**config.mk**
```make
export PLATFORM = asap7
export DESIGN_NAME = fifo_wr_arbiter
export DESIGN_NICKNAME = d
export VERILOG_FILES = /design/src/rtl/fifo_wr_arbiter.sv
export SDC_FILE = /design/constraint.sdc
export NUM_CORES = 1
export LEC_CHECK = 0
export BUFFER_PORTS_ARGS = -buffer_cell BUFx2_ASAP7_75t_R
export CORE_MARGIN = 1
export CORE_UTILIZATION = 49
export CORNER = BC
export CTS_CLUSTER_SIZE = 16
export DETAILED_ROUTE_END_ITERATION = 8
export GPL_ROUTABILITY_DRIVEN = 0
export PLACE_DENSITY = 0.85
export SETUP_SLACK_MARGIN = 10.0
export SKIP_CTS_REPAIR_TIMING = 1
export SYNTH_ARGS = -nofsm -noshare
export SYNTH_HDL_FRONTEND = slang
export SYNTH_SLANG_ARGS = --single-unit
```
**constraint.sdc**
```tcl
# times in ps, capacitances in fF
create_clock -name i_clk -period 210 [get_ports i_clk]
set_input_delay 0 -clock i_clk [delete_from_list [all_inputs] [get_ports i_clk]]
set_output_delay 0 -clock i_clk [all_outputs]
set_load 10 [all_outputs]
```
**src/rtl/fifo_wr_arbiter.sv**
```systemverilog
// Round-robin arbiter that grants one requester at a time a burst of up to
// G_MAX_BURST beats into a single FIFO write port, stalling while the FIFO is full.
module fifo_wr_arbiter #(
  parameter int G_WIDTH     = 8,
  parameter int G_NUM_REQ   = 4,
  parameter int G_MAX_BURST = 4
) (
  input  logic                           i_clk,
  input  logic                           i_rst,
  input  logic [G_NUM_REQ-1:0]           i_req_valid,
  input  logic [G_NUM_REQ*G_WIDTH-1:0]   i_req_data,
  output logic [G_NUM_REQ-1:0]           o_req_ready,
  output logic [G_NUM_REQ-1:0]           o_grant,
  output logic                           o_busy,
  output logic                           o_fifo_wr,
  output logic [G_WIDTH-1:0]             o_fifo_data,
  input  logic                           i_fifo_full
);

  localparam int IDX_W = $clog2(G_NUM_REQ);
  localparam int CNT_W = $clog2(G_MAX_BURST + 1);
  localparam logic [CNT_W-1:0] MAX_CNT  = CNT_W'(G_MAX_BURST);
  localparam logic [IDX_W-1:0] LAST_IDX = IDX_W'(G_NUM_REQ - 1);
  localparam logic [G_NUM_REQ-1:0] ONE_HOT0 = G_NUM_REQ'(1);

  typedef enum logic {
    ST_IDLE,
    ST_BURST
  } state_t;

  state_t                 state_q;
  logic [IDX_W-1:0]       rr_ptr_q;
  logic [IDX_W-1:0]       gidx_q;
  logic [CNT_W-1:0]       beat_cnt_q;
  logic [G_NUM_REQ-1:0]   grant_q;

  logic [IDX_W-1:0]       rr_ptr_d;
  logic [CNT_W-1:0]       beat_cnt_d;
  logic [IDX_W-1:0]       sel_idx;
  logic                   sel_found;
  logic                   in_burst;
  logic                   xfer;
  logic                   burst_end;

  // NOTE: every always_comb output gets a default first so no latch is inferred.
  // The loop runs from the farthest offset down, so the nearest valid requester
  // after rr_ptr_q is the last (winning) assignment.
  always_comb begin
    sel_found = 1'b0;
    sel_idx   = '0;
    for (int i = G_NUM_REQ - 1; i >= 0; i--) begin
      if (i_req_valid[(int'(rr_ptr_q) + i) % G_NUM_REQ]) begin
        sel_found = 1'b1;
        sel_idx   = IDX_W'((int'(rr_ptr_q) + i) % G_NUM_REQ);
      end
    end
  end

  // Reset masks the strobes combinationally so a partial burst writes nothing
  // more even in the cycle the synchronous reset is being applied.
  assign in_burst  = (state_q == ST_BURST);
  assign xfer      = in_burst && i_req_valid[gidx_q] && !i_fifo_full && !i_rst;
  assign beat_cnt_d = beat_cnt_q + 1'b1;
  assign rr_ptr_d  = (gidx_q == LAST_IDX) ? '0 : gidx_q + 1'b1;
  assign burst_end = !i_req_valid[gidx_q] || (xfer && (beat_cnt_d == MAX_CNT));

  assign o_busy      = in_burst;
  assign o_grant     = grant_q;
  assign o_fifo_wr   = xfer;
  assign o_req_ready = xfer ? grant_q : '0;
  assign o_fifo_data = (in_burst && !i_rst) ? i_req_data[int'(gidx_q) * G_WIDTH +: G_WIDTH]
                                            : '0;

  // NOTE: sequential state uses non-blocking assignments only.
  always_ff @(posedge i_clk) begin
    if (i_rst) begin
      state_q    <= ST_IDLE;
      rr_ptr_q   <= '0;
      gidx_q     <= '0;
      beat_cnt_q <= '0;
      grant_q    <= '0;
    end else begin
      case (state_q)
        ST_IDLE: begin
          if (sel_found && !i_fifo_full) begin
            state_q    <= ST_BURST;
            gidx_q     <= sel_idx;
            grant_q    <= ONE_HOT0 << sel_idx;
            beat_cnt_q <= '0;
          end
        end
        ST_BURST: begin
          if (xfer) begin
            beat_cnt_q <= beat_cnt_d;
          end
          if (burst_end) begin
            state_q  <= ST_IDLE;
            grant_q  <= '0;
            rr_ptr_q <= rr_ptr_d;
          end
        end
      endcase
    end
  end

endmodule

```
# ---- After elaboration in Yosys (flattened, before gate mapping)
# Index checks and enable logic that the tools add are counted.
dict set report totals {
  rom_bits 0
  output_inout_bits 18
  regBits 12
  wordCells 76
  latch_bits 0
  mem_count 0
  inputBits 39
  ramBits 0
}
dict set report op_classes {
  n_mux 33
  n_mul 0
  n_shift 2
  n_lt_le_gt_ge 5
  bitwise 4
  add_sub_neg 5
  eq_ne 5
  div 0
  reduce_logical 17
}
# operator count
set op_table {}
lappend op_table {{indexed part select 32 x 6 -> 8 bit} 1}
lappend op_table {{2-to-1 mux 1 bit} 14}
lappend op_table {{less-than comparator 3 x 4 -> 1 bit (second input constant)} 3}
lappend op_table {{2-to-1 mux 4 bit} 3}
lappend op_table {{binary-select mux 1 bit (select 2 bit)} 5}
lappend op_table {{2-to-1 mux 2 bit} 5}
lappend op_table {{2-to-1 mux 8 bit} 1}
lappend op_table {{case mux 4 bit (2 select lines)} 1}
lappend op_table {{AND reduction 2 bit} 4}
lappend op_table {{logical AND 1 bit} 6}
lappend op_table {{less-than comparator 2 x 3 -> 1 bit (second input constant)} 2}
lappend op_table {{2-to-1 mux 3 bit} 2}
lappend op_table {{case mux 3 bit (2 select lines)} 1}
lappend op_table {{OR reduction 2 bit} 3}
lappend op_table {{adder 2 x 1 -> 2 bit (second input constant)} 2}
lappend op_table {{adder 2 bit (second input constant)} 2}
lappend op_table {{!= test 2 x 1 -> 1 bit (second input constant)} 2}
lappend op_table {{left shift 1 x 2 -> 4 bit (first input constant)} 1}
lappend op_table {{adder 3 x 1 -> 3 bit (second input constant)} 1}
lappend op_table {{bitwise AND 1 bit (first input constant)} 3}
lappend op_table {{equality test 3 bit (second input constant)} 1}
lappend op_table {{logical NOT 1 bit} 3}
lappend op_table {{equality test 2 bit (second input constant)} 1}
lappend op_table {{!= test 2 bit (second input constant)} 1}
lappend op_table {{3 further kinds} 3}

# ---- Logic depth before layout (Yosys ltp)
# Gate-level depths: netlist (run 1).
dict set report depth {
  depth_word 13
  ltp_mapped 6
  mapped_depth_nobuf 6
}

# ---- Worst setup path before layout (run 1)
# No wires, ideal clock.
dict set report synth_timing {
  path_kind {reg-to-reg}
  start {register gidx_q[1]}
  end {register beat_cnt_q[2]}
  setup_slack_ps 21.4
  synth_period_minus_slack_ps 188.6
  t_required_ps 194.9
  n_path_buf 1
  setup_ps 15.1
  stages_incl_launch_ff 7
  t_arrival_ps 173.5
  cell_sequence {DFFHQNx1 -> BUFx6f -> OA211x2 -> OR3x2 -> INVx4 -> AND4x1 -> OA21x2}
}
dict set report synth_between {
  elab_chain_cells 7
}
# element line
set synth_lines {}
lappend synth_lines {{from (decl)} 33} ;# logic [IDX_W-1:0] gidx_q;
lappend synth_lines {{from (signal assigned)} 87} ;# gidx_q <= sel_idx;
lappend synth_lines {{binary-select mux 1 bit (select 2 bit)} 62} ;# assign xfer = in_burst && i_req_valid[gidx_q] && !i_fifo_full && !i_rst;
lappend synth_lines {{2-to-1 mux 1 bit (implied by the code)} 62}
lappend synth_lines {{logical AND 1 bit (3 in a row)} 62}
lappend synth_lines {{named net o_fifo_wr} 15} ;# output logic o_fifo_wr,
lappend synth_lines {{!= test 2 x 1 -> 1 bit (no source line)} -}
lappend synth_lines {{AND reduction 2 bit (no source line)} -}
lappend synth_lines {{to (signal assigned)} 94} ;# beat_cnt_q <= beat_cnt_d;
lappend synth_lines {{to (decl)} 34} ;# logic [CNT_W-1:0] beat_cnt_q;
# The timed path passes the listed nets, and every way through them passes these cells. The select of a mux whose other input is x is not followed.
# A chain may end at the register's enable or synchronous reset.

# ---- Worst setup path in the final report (run 1)
dict set report layout_timing {
  start {register gidx_q[0]}
  end {output port o_fifo_data[0]}
}
dict set report layout_between {
  elab_chain_cells 2
}
# element line
set layout_lines {}
lappend layout_lines {{indexed part select 32 x 6 -> 8 bit} 71} ;# assign o_fifo_data = (in_burst && !i_rst) ? i_req_data[int'(gidx_q) * G_WIDTH +: G_WIDTH]
lappend layout_lines {{2-to-1 mux 8 bit} 71}
lappend layout_lines {{to (decl)} 16} ;# output logic [G_WIDTH-1:0] o_fifo_data,
# No other way between the ends.

==> out/metrics.cfg, run 1 <==
[drt]
top_layer=M5
drc=0
vias=1633
post_drt_via_cell_ratio=6.33
drt_iter0_markers=30
finalWirelength_um=425
m4_length_um=36
firstDrtPassIters=2
wl_m3_um=219
ant_nets=0
wl_m2_um=131
post_drt_wl_per_cell_um=1.65

[finish]
drive_above_1_share=0.630
nets=256
seqCellArea_um2=3.51
num-fill-cells=151
num_antenna_cells=0
multi_input_area_um2=11.9
syn_to_final_growth_pct=48.5

[critical_path]
path_class=reg -> out
crit_fanout=8
worstSetupEndpointType=output port
crit_path_start_kind=flop
critPathArrivalTime_ps=210
crit_required_ps=210

[synth]
netlist_area_um2=16.5
syn-num-nets=190
ys_types=30
yosys_warnings=1
ys_async_sr_fraction=0
synth_ff_type=DFFHQNx1
synth_top_area_frac=0.213
synthCells=151
synth-seq-cells=12
yosys.area.top_type=DFFHQNx1
synth_area_leaders=DFFHQNx1, OA211x2, AO21x1
syn_area_per_cell_um2=0.109
ys_seq_area_frac=0.213

[placed_design]
place_hpwl_um=332
io_buffers=56

[timing]
layout_setup_ws_ps=-0.347
fin_tns_setup_ps=-0.601
fin_crit_ps=210
fmax_mhz=4750
rsz0062_at_grt=true
tightest_slew_ps=46.4
fin_worst_skew_ps=1.78
final_hold_viol_count=0
max-slew-margin-rel=0.855
drv_slew=0
setup_violations=2
finalCritPeriodShare=1.00

[grt]
grt_use_total=0.0787
grt_max_degree=18
first_global_vias=1603
grt.overflow.total=0
grt_pass1_wl_um=621

[die]
die_h_um=7.80
die-width_um=7.80
start_util=0.507
core_area_um2=32.5
dieArea_um2=60.8
io_pins=57
rows=21

[pwr]
leakagePower_nw=19.4
vdd_drop_max_uv=8720
p_per_area_mw_per_mm2=12900
finalPower_mw=0.315

[clock_network]
clockBufferDepth=2
clk_pin_slew_worst_paths_ps=17
cts_root_buffer=BUFx2
ctsHtreeMaxLevel=1
cts_tree=done
cts_sinks=12
cts_buffers=3
clk_latency_ps=31

[outcome]
violations=negative setup slack
outcome=complete, but fails checks

[hold_path]
hp-class=in -> reg

[run]
drv_cap=0

critical path, cell delays in order (launching register included):
cell and delay [ps]:
DFFHQNx2 59, BUFx6f 22, AND2x2 16, AO21x1 16, OR2x4 22, OA211x2 26, BUFx6f 17
sequential cells by signal, indices dropped and copies added, names as in the netlist:
signal	count
beat_cnt_q	3
gidx_q	2
o_busy	1
o_grant	4
rr_ptr_q	2
metal layers:
layer | vias to the layer above | GRT usage
M7 | - | 0
M1 | 659 | -
M2 | 826 | 0.132
M6 | 0 | 0
M4 | 41 | 0.0329
M5 | 0 | 0.0436
M3 | 107 | 0.176
layout make-up:
type / count / share of cell area
sequential: 12 / 0.144
multi-input combinational: 113 / 0.487
tap: 42 / 0.0501
inverter: 20 / 0.0388
clock buffer: 4 / 0.0137
timing repair buffer: 67 / 0.267
cells by family (layout without fill, tap and decap cells):
kind of cell              Yosys count  count (layout)  synth area share
buffers and inverters              26              91            0.0895
DFF                                12              12             0.213
and+or+nand+nor                    61              61             0.360
AOI/OAI and AO/OA                  51              51             0.329
xor gates and xnor gates            1               1           0.00974
synth_stat cells, types with 4 or more instances:
| master | number |
|---|---|
| AO21x1 | 22 |
| AND2x2 | 21 |
| INVx1 | 18 |
| OA211x2 | 17 |
| DFFHQNx1 | 12 |
| OR2x4 | 8 |
| NAND2x1 | 7 |
| OAI21x1 | 5 |
| OR2x2 | 5 |
| AND3x1 | 4 |
| OR5x1 | 4 |
power breakdown:
group / switching [mW] / leakage (nW) / internal (mW)
Clock: 0.0311 / 0.217 / 0.0307
Sequential: 0.00644 / 2.00 / 0.0936
Combinational: 0.0732 / 17.2 / 0.0801
layout by cell type, fill, tap and decap left out, types with 5 or more instances in the layout:
cell	synthesis	layout
OR2x2	5	5
OA211x2	17	17
OR2x4	8	8
OAI21x1	5	5
BUFx6f	1	11
DFFHQNx1	12	11
AND2x2	21	14
INVx1	18	17
BUFx3	2	6
AND2x4	0	7
NAND2x1	7	7
BUFx2	3	49
AO21x1	22	22
path summary, 6_finish.rpt:
kind	start	slack (ps)	to	cells after the start
setup reg to reg	gidx_q[0]$_SDFFE_PP0P_	10	beat_cnt_q[1]$_SDFFE_PP0P_	7
hold / removal	i_req_valid[3]	6	o_grant[0]$_SDFFE_PP0P_	4
hold reg to reg	o_grant[0]$_SDFFE_PP0P_	49	o_grant[0]$_SDFFE_PP0P_	2
setup / recovery	gidx_q[0]$_SDFFE_PP0P_	-0.3	o_fifo_data[0]	6
metrics by stage:
stage,instance area [um2],hold WS [ps],utilization,setup slack (ps),instances
final,24.5,6.05,0.753,-0.347,258
after global routing,24.5,5.82,0.753,-4.88,258
after CTS,22.0,-17.0,0.678,-20.8,252
after detailed placement,21.7,18.1,0.668,15.6,248
after global placement,21.7,17.7,0.668,19.5,248
after floorplan,16.5,13.3,-,21.4,151
Power figures use the tool's default switching activity.
==> inputs of run 2 (changes only) <==
- CORE_UTILIZATION: 49 -> 44
- PLACE_DENSITY: 0.85 -> 0.81
- clock period: 210 -> 177 ps (I/O delays scaled with it)
==> run 2 against run 1 <==
Compared with the run above:
- the flow still finishes with violations (negative setup slack)
- worst setup slack lost 33 ps
- die area grew 8.4%
- wire length shrank 7.1%
- register-to-register slack lost 30 ps
- combinational power grew 21%
- clock skew grew 0.25 ps
- first-iteration DRC count shrank 20%
- critical path depth grew 1
- design area shrank 0.36%
- sequential share of layout area grew 0.052 points
- sequential power grew 17%
- critical endpoint is now o_req_ready[2]
- cell count grew 3.5%
==> out/metrics.cfg, run 2 (synthesized netlist as in run 1, its figures left out) <==
[outcome]
outcome=complete, but fails checks
violations=negative setup slack

[run]
drv_cap=0

[clock_network]
cts_buffers=3
ctsHtreeMaxLevel=1
cts_root_buffer=BUFx2
cts_sinks=12
clockBufferDepth=2
cts_tree=done
clk_pin_slew_worst_paths_ps=16
clk_latency_ps=30

[grt]
grt.overflow.total=0
gr-usage-m4=0.0300
grt_busiest_layer=M3
grt_pass1_wl_um=641
first_global_vias=1563
m3_usage=0.155
use_m2=0.126
grt_max_degree=17
grt_use_total=0.0746

[timing]
tightest_slew_ps=45.2
final_hold_viol_count=0
setup_violations=20
finalCritPeriodShare=1.19
rsz0062_at_grt=true
fmax_mhz=4760
fin_worst_skew_ps=2.03
whs_ps=4.66
drv_slew=0
max-slew-margin-rel=0.859
layout_setup_ws_ps=-33.1
fin_crit_ps=210

[drt]
finalWirelength_um=395
vias=1598
firstDrtPassIters=3
ant_nets=0
drt_iter0_markers=24
post_drt_via_cell_ratio=5.99
drc=0
post_drt_wl_per_cell_um=1.48

[die]
rows=22
io_pins=57
dieArea_um2=65.9
die-width_um=8.12
start_util=0.458
core_area_um2=35.9
die_h_um=8.12

[hold_path]
min_path_cells=4
hp-class=in -> reg
hp-start=i_rst
hold_end=o_busy$_SDFF_PP0_

[critical_path]
rr_endpoint=beat_cnt_q[0]$_SDFFE_PP0P_
r2r-start=gidx_q[0]$_SDFFE_PP0P_
crit_fanout=8
rr_worst_depth=8
path_class=reg -> out
crit_required_ps=177
crit_path_start_kind=flop
critPathArrivalTime_ps=210
r2r_slack_ps=-20
worstSetupEndpointType=output port

[finish]
drive_above_1_share=0.650
final_cell_mix=BUFx2, BUFx3, AO21x1, INVx1, OA211x2
largest_reg_flops=4
final_core_util=0.678
final_common_cell=BUFx2
syn_to_final_growth_pct=48.0
nets=264
num_antenna_cells=0

[placed_design]
io_buffers=56
place_hpwl_um=323

[pwr]
p_per_area_mw_per_mm2=14700
vdd_drop_max_uv=3580
leakagePower_nw=18.8

-- run 2: layout make-up --
type	count	area, um2
clock buffers	3	0.219
fillers	210	11.6
inverters	20	1.01
multi-input cells	113	11.8
flip-flops and latches	12	3.51
well taps	44	1.28
repair buffers	75	6.53
-- run 2: through the flow --
stage	instances	setup slack, ps	power (mW)	setup TNS [ps]	area, um2
global placement	258	-6.50	0.295	-44.4	22.6
CTS	261	-43.3	0.348	-449	22.8
global route	267	-38.3	0.368	-535	24.4
detailed placement	258	-7.74	0.296	-57.6	22.6
floorplan	151	-9.98	0.254	-22.3	16.7
finish	267	-33.1	0.357	-438	24.4
-- run 2: how the worst max path moves through the flow --
stage                            from                    endpoint  slack, ps  depth (start not counted)
6_report       gidx_q[0]$_SDFFE_PP0P_              o_req_ready[2]        -33                          7
5_1_grt        gidx_q[0]$_SDFFE_PP0P_              o_req_ready[3]        -38                          7
4_1_cts        gidx_q[0]$_SDFFE_PP0P_              o_fifo_data[1]        -43                          6
2_1_floorplan  gidx_q[1]$_SDFFE_PP0P_  beat_cnt_q[2]$_SDFFE_PP0P_        -10                          6
3_3_place_gp   gidx_q[0]$_SDFFE_PP0P_              o_fifo_data[1]         -7                          6
3_5_place_dp   gidx_q[0]$_SDFFE_PP0P_              o_fifo_data[1]         -8                          6
-- run 2: critical path, stage by stage (launching register included) --
cell	delay, ps
DFFHQNx2	52
BUFx3	17
NAND2x1	5
OA211x2	29
OR3x2	32
INVx5	11
AND2x4	15
BUFx6f	15
-- run 2: metal layers --
metal,vias to the layer above,routed length [um],share of wire
M7,-,0,0
M2,782,118,0.30
M4,49,35,0.089
M1,674,-,-
M3,93,197,0.50
M6,0,0,0
M5,0,44,0.11
-- run 2: report_power, final --
group	leakage, nW	switching (mW)	internal, mW
Clock	0.130	0.0322	0.0229
Combinational	16.7	0.0883	0.0967
Sequential	2.00	0.00561	0.111
Total	18.8	0.126	0.231
==> inputs of run 3 (changes only) <==
- ABC_AREA: default -> 1
- CORE_MARGIN: 1 -> default
- CORE_UTILIZATION: 44 -> 46
==> run 3 against run 2 <==
Compared with the run above:
- the flow still finishes with violations (negative setup slack)
- total power up 58%
- clock-buffer cell count unchanged
- worst setup slack improved by 18 ps
- synthesized area increased by 24%
- sequential power rose by 8%
- critical endpoint is now o_req_ready[1]
==> out/metrics.cfg, run 3 <==
[finish]
nets=317
largest_reg_flops=4
final_cell_mix=OA21x2, BUFx2, BUFx3, NAND2x1, INVx1
num-fill-cells=221
num_antenna_cells=0
syn_to_final_growth_pct=45.8
drive_above_1_share=0.634
final_common_cell=OA21x2

[grt]
grt_busiest_layer=M3
gr-usage-m4=0.0403
m3_usage=0.151
grt_use_total=0.0745
use_m2=0.142
grt.overflow.total=0
first_global_vias=1795
grt_pass1_wl_um=746
grt_max_degree=18

[timing]
drv_slew=0
layout_setup_ws_ps=-15.0
whs_ps=6.11
final_hold_viol_count=0
tightest_slew_ps=35.4
setup_violations=19
fin_crit_ps=192
rsz0062_at_grt=true
finalCritPeriodShare=1.09
fin_worst_skew_ps=2.28
fmax_mhz=5210
max-slew-margin-rel=0.889

[clock_network]
ctsHtreeMaxLevel=1
cts_sinks=12
clk_latency_ps=30
cts_root_buffer=BUFx2
clockBufferDepth=2
clk_pin_slew_worst_paths_ps=17
cts_buffers=3
cts_tree=done

[drt]
ant_nets=0
firstDrtPassIters=2
vias=1890
post_drt_via_cell_ratio=5.83
post_drt_wl_per_cell_um=1.44
drc=0
drt_iter0_markers=30
finalWirelength_um=465

[critical_path]
crit_fanout=6
crit_path_start_kind=flop
crit_required_ps=177
critPathArrivalTime_ps=192
worstSetupEndpointType=output port
path_class=reg -> out

[synth]
synth_area_leaders=OA21x2, DFFHQNx1, NAND2x1
syn_area_per_cell_um2=0.109
synth-seq-cells=12
synthCells=187
yosys_warnings=1
synth_top_area_frac=0.250
ys_types=22
synth_most_common_cell=OA21x2
ys_async_sr_fraction=0
synth_common_cells=OA21x2, NAND2x1, INVx1
syn-num-nets=226
ys_seq_area_frac=0.171
synth_ff_type=DFFHQNx1
yosys.area.top_type=OA21x2
netlist_area_um2=20.4

[pwr]
p_per_area_mw_per_mm2=19000
vdd_drop_max_uv=3670
leakagePower_nw=21.6

[run]
drv_cap=0

[hold_path]
hp-class=in -> reg

[die]
core_area_um2=42.7
start_util=0.478
die-width_um=8.66
rows=24
die_h_um=8.66
io_pins=57
dieArea_um2=75.0

[placed_design]
place_hpwl_um=374
io_buffers=56
place_ws_ps=-22.3

[outcome]
outcome=complete, but fails checks
violations=negative setup slack

==> run 3: changes by cell type after synthesis, sizes merged, moves of 14 or more <==
| cell | change |
|---|---|
| NOR2 | +14 |
| AO21 | -16 |
| NAND2 | +21 |
| OA211 | -16 |
| OA21 | +47 |
==> run 3: final timing paths <==
path / start / end / slack (ps) / depth (start not counted)
hold / removal: i_rst / o_grant[3]$_SDFFE_PP0P_ / 6 / 4
setup reg to reg: rr_ptr_q[0]$_SDFFE_PP0P_ / o_grant[3]$_SDFFE_PP0P_ / -13 / 11
hold reg to reg: beat_cnt_q[1]$_SDFFE_PP0P_ / beat_cnt_q[1]$_SDFFE_PP0P_ / 41 / 1
setup / recovery: gidx_q[0]$_SDFFE_PP0P_ / o_req_ready[1] / -15 / 6
==> run 3: power breakdown <==
part	total (mW)	switching, mW	internal [mW]
clock	0.0559	0.0329	0.0229
sequential	0.126	0.00837	0.118
combinational	0.383	0.200	0.182
total	0.565	0.242	0.323
==> run 3: cell type report <==
class	instances	area, um2	area share
tap	48	1.40	0.0470
timing repair buffer	92	8.19	0.275
timing repair inverter	1	0.0729	0.00245
inverter	26	1.27	0.0426
multi-input combinational	142	15.1	0.507
clock buffer	3	0.219	0.00735
sequential	12	3.53	0.119
==> run 3: stage by stage <==
stage               total power [mW]  cells   util  cell area, um2  TNS [ps]
floorplan                      0.402    187      -            20.5     -88.7
global placement               0.479    310  0.642            27.4      -118
global route                   0.583    324  0.697            29.8      -284
detailed placement             0.481    310  0.642            27.4      -140
CTS                            0.534    313  0.647            27.6      -379
finish                         0.565    324  0.697            29.8      -163
==> run 3: layer usage <==
metal / wire, um / vias to the layer above / share of wire
M1: - / 800 / -
M2: 158 / 958 / 0.34
M3: 227 / 103 / 0.49
M4: 54 / 29 / 0.12
M5: 24 / 0 / 0.052
M6: 0 / 0 / 0
M7: 0 / - / 0
==> run 3: kinds of logic (layout without fill, tap and decap cells) <==
kind of cell    after synthesis  after routing  share of synthesized area
flops                        12             12                      0.171
simple gates                 61             61                      0.302
buf+inv                      33            122                     0.0993
compound gates               79             79                      0.411
xor+xnor                      2              2                     0.0157
==> run 3: critical path, stage by stage (launching register included) <==
cell,delay (ps)
DFFHQNx2,53
BUFx3,18
OA21x2,16
AO21x1,16
BUFx3,18
AND3x1,21
BUFx6f,17
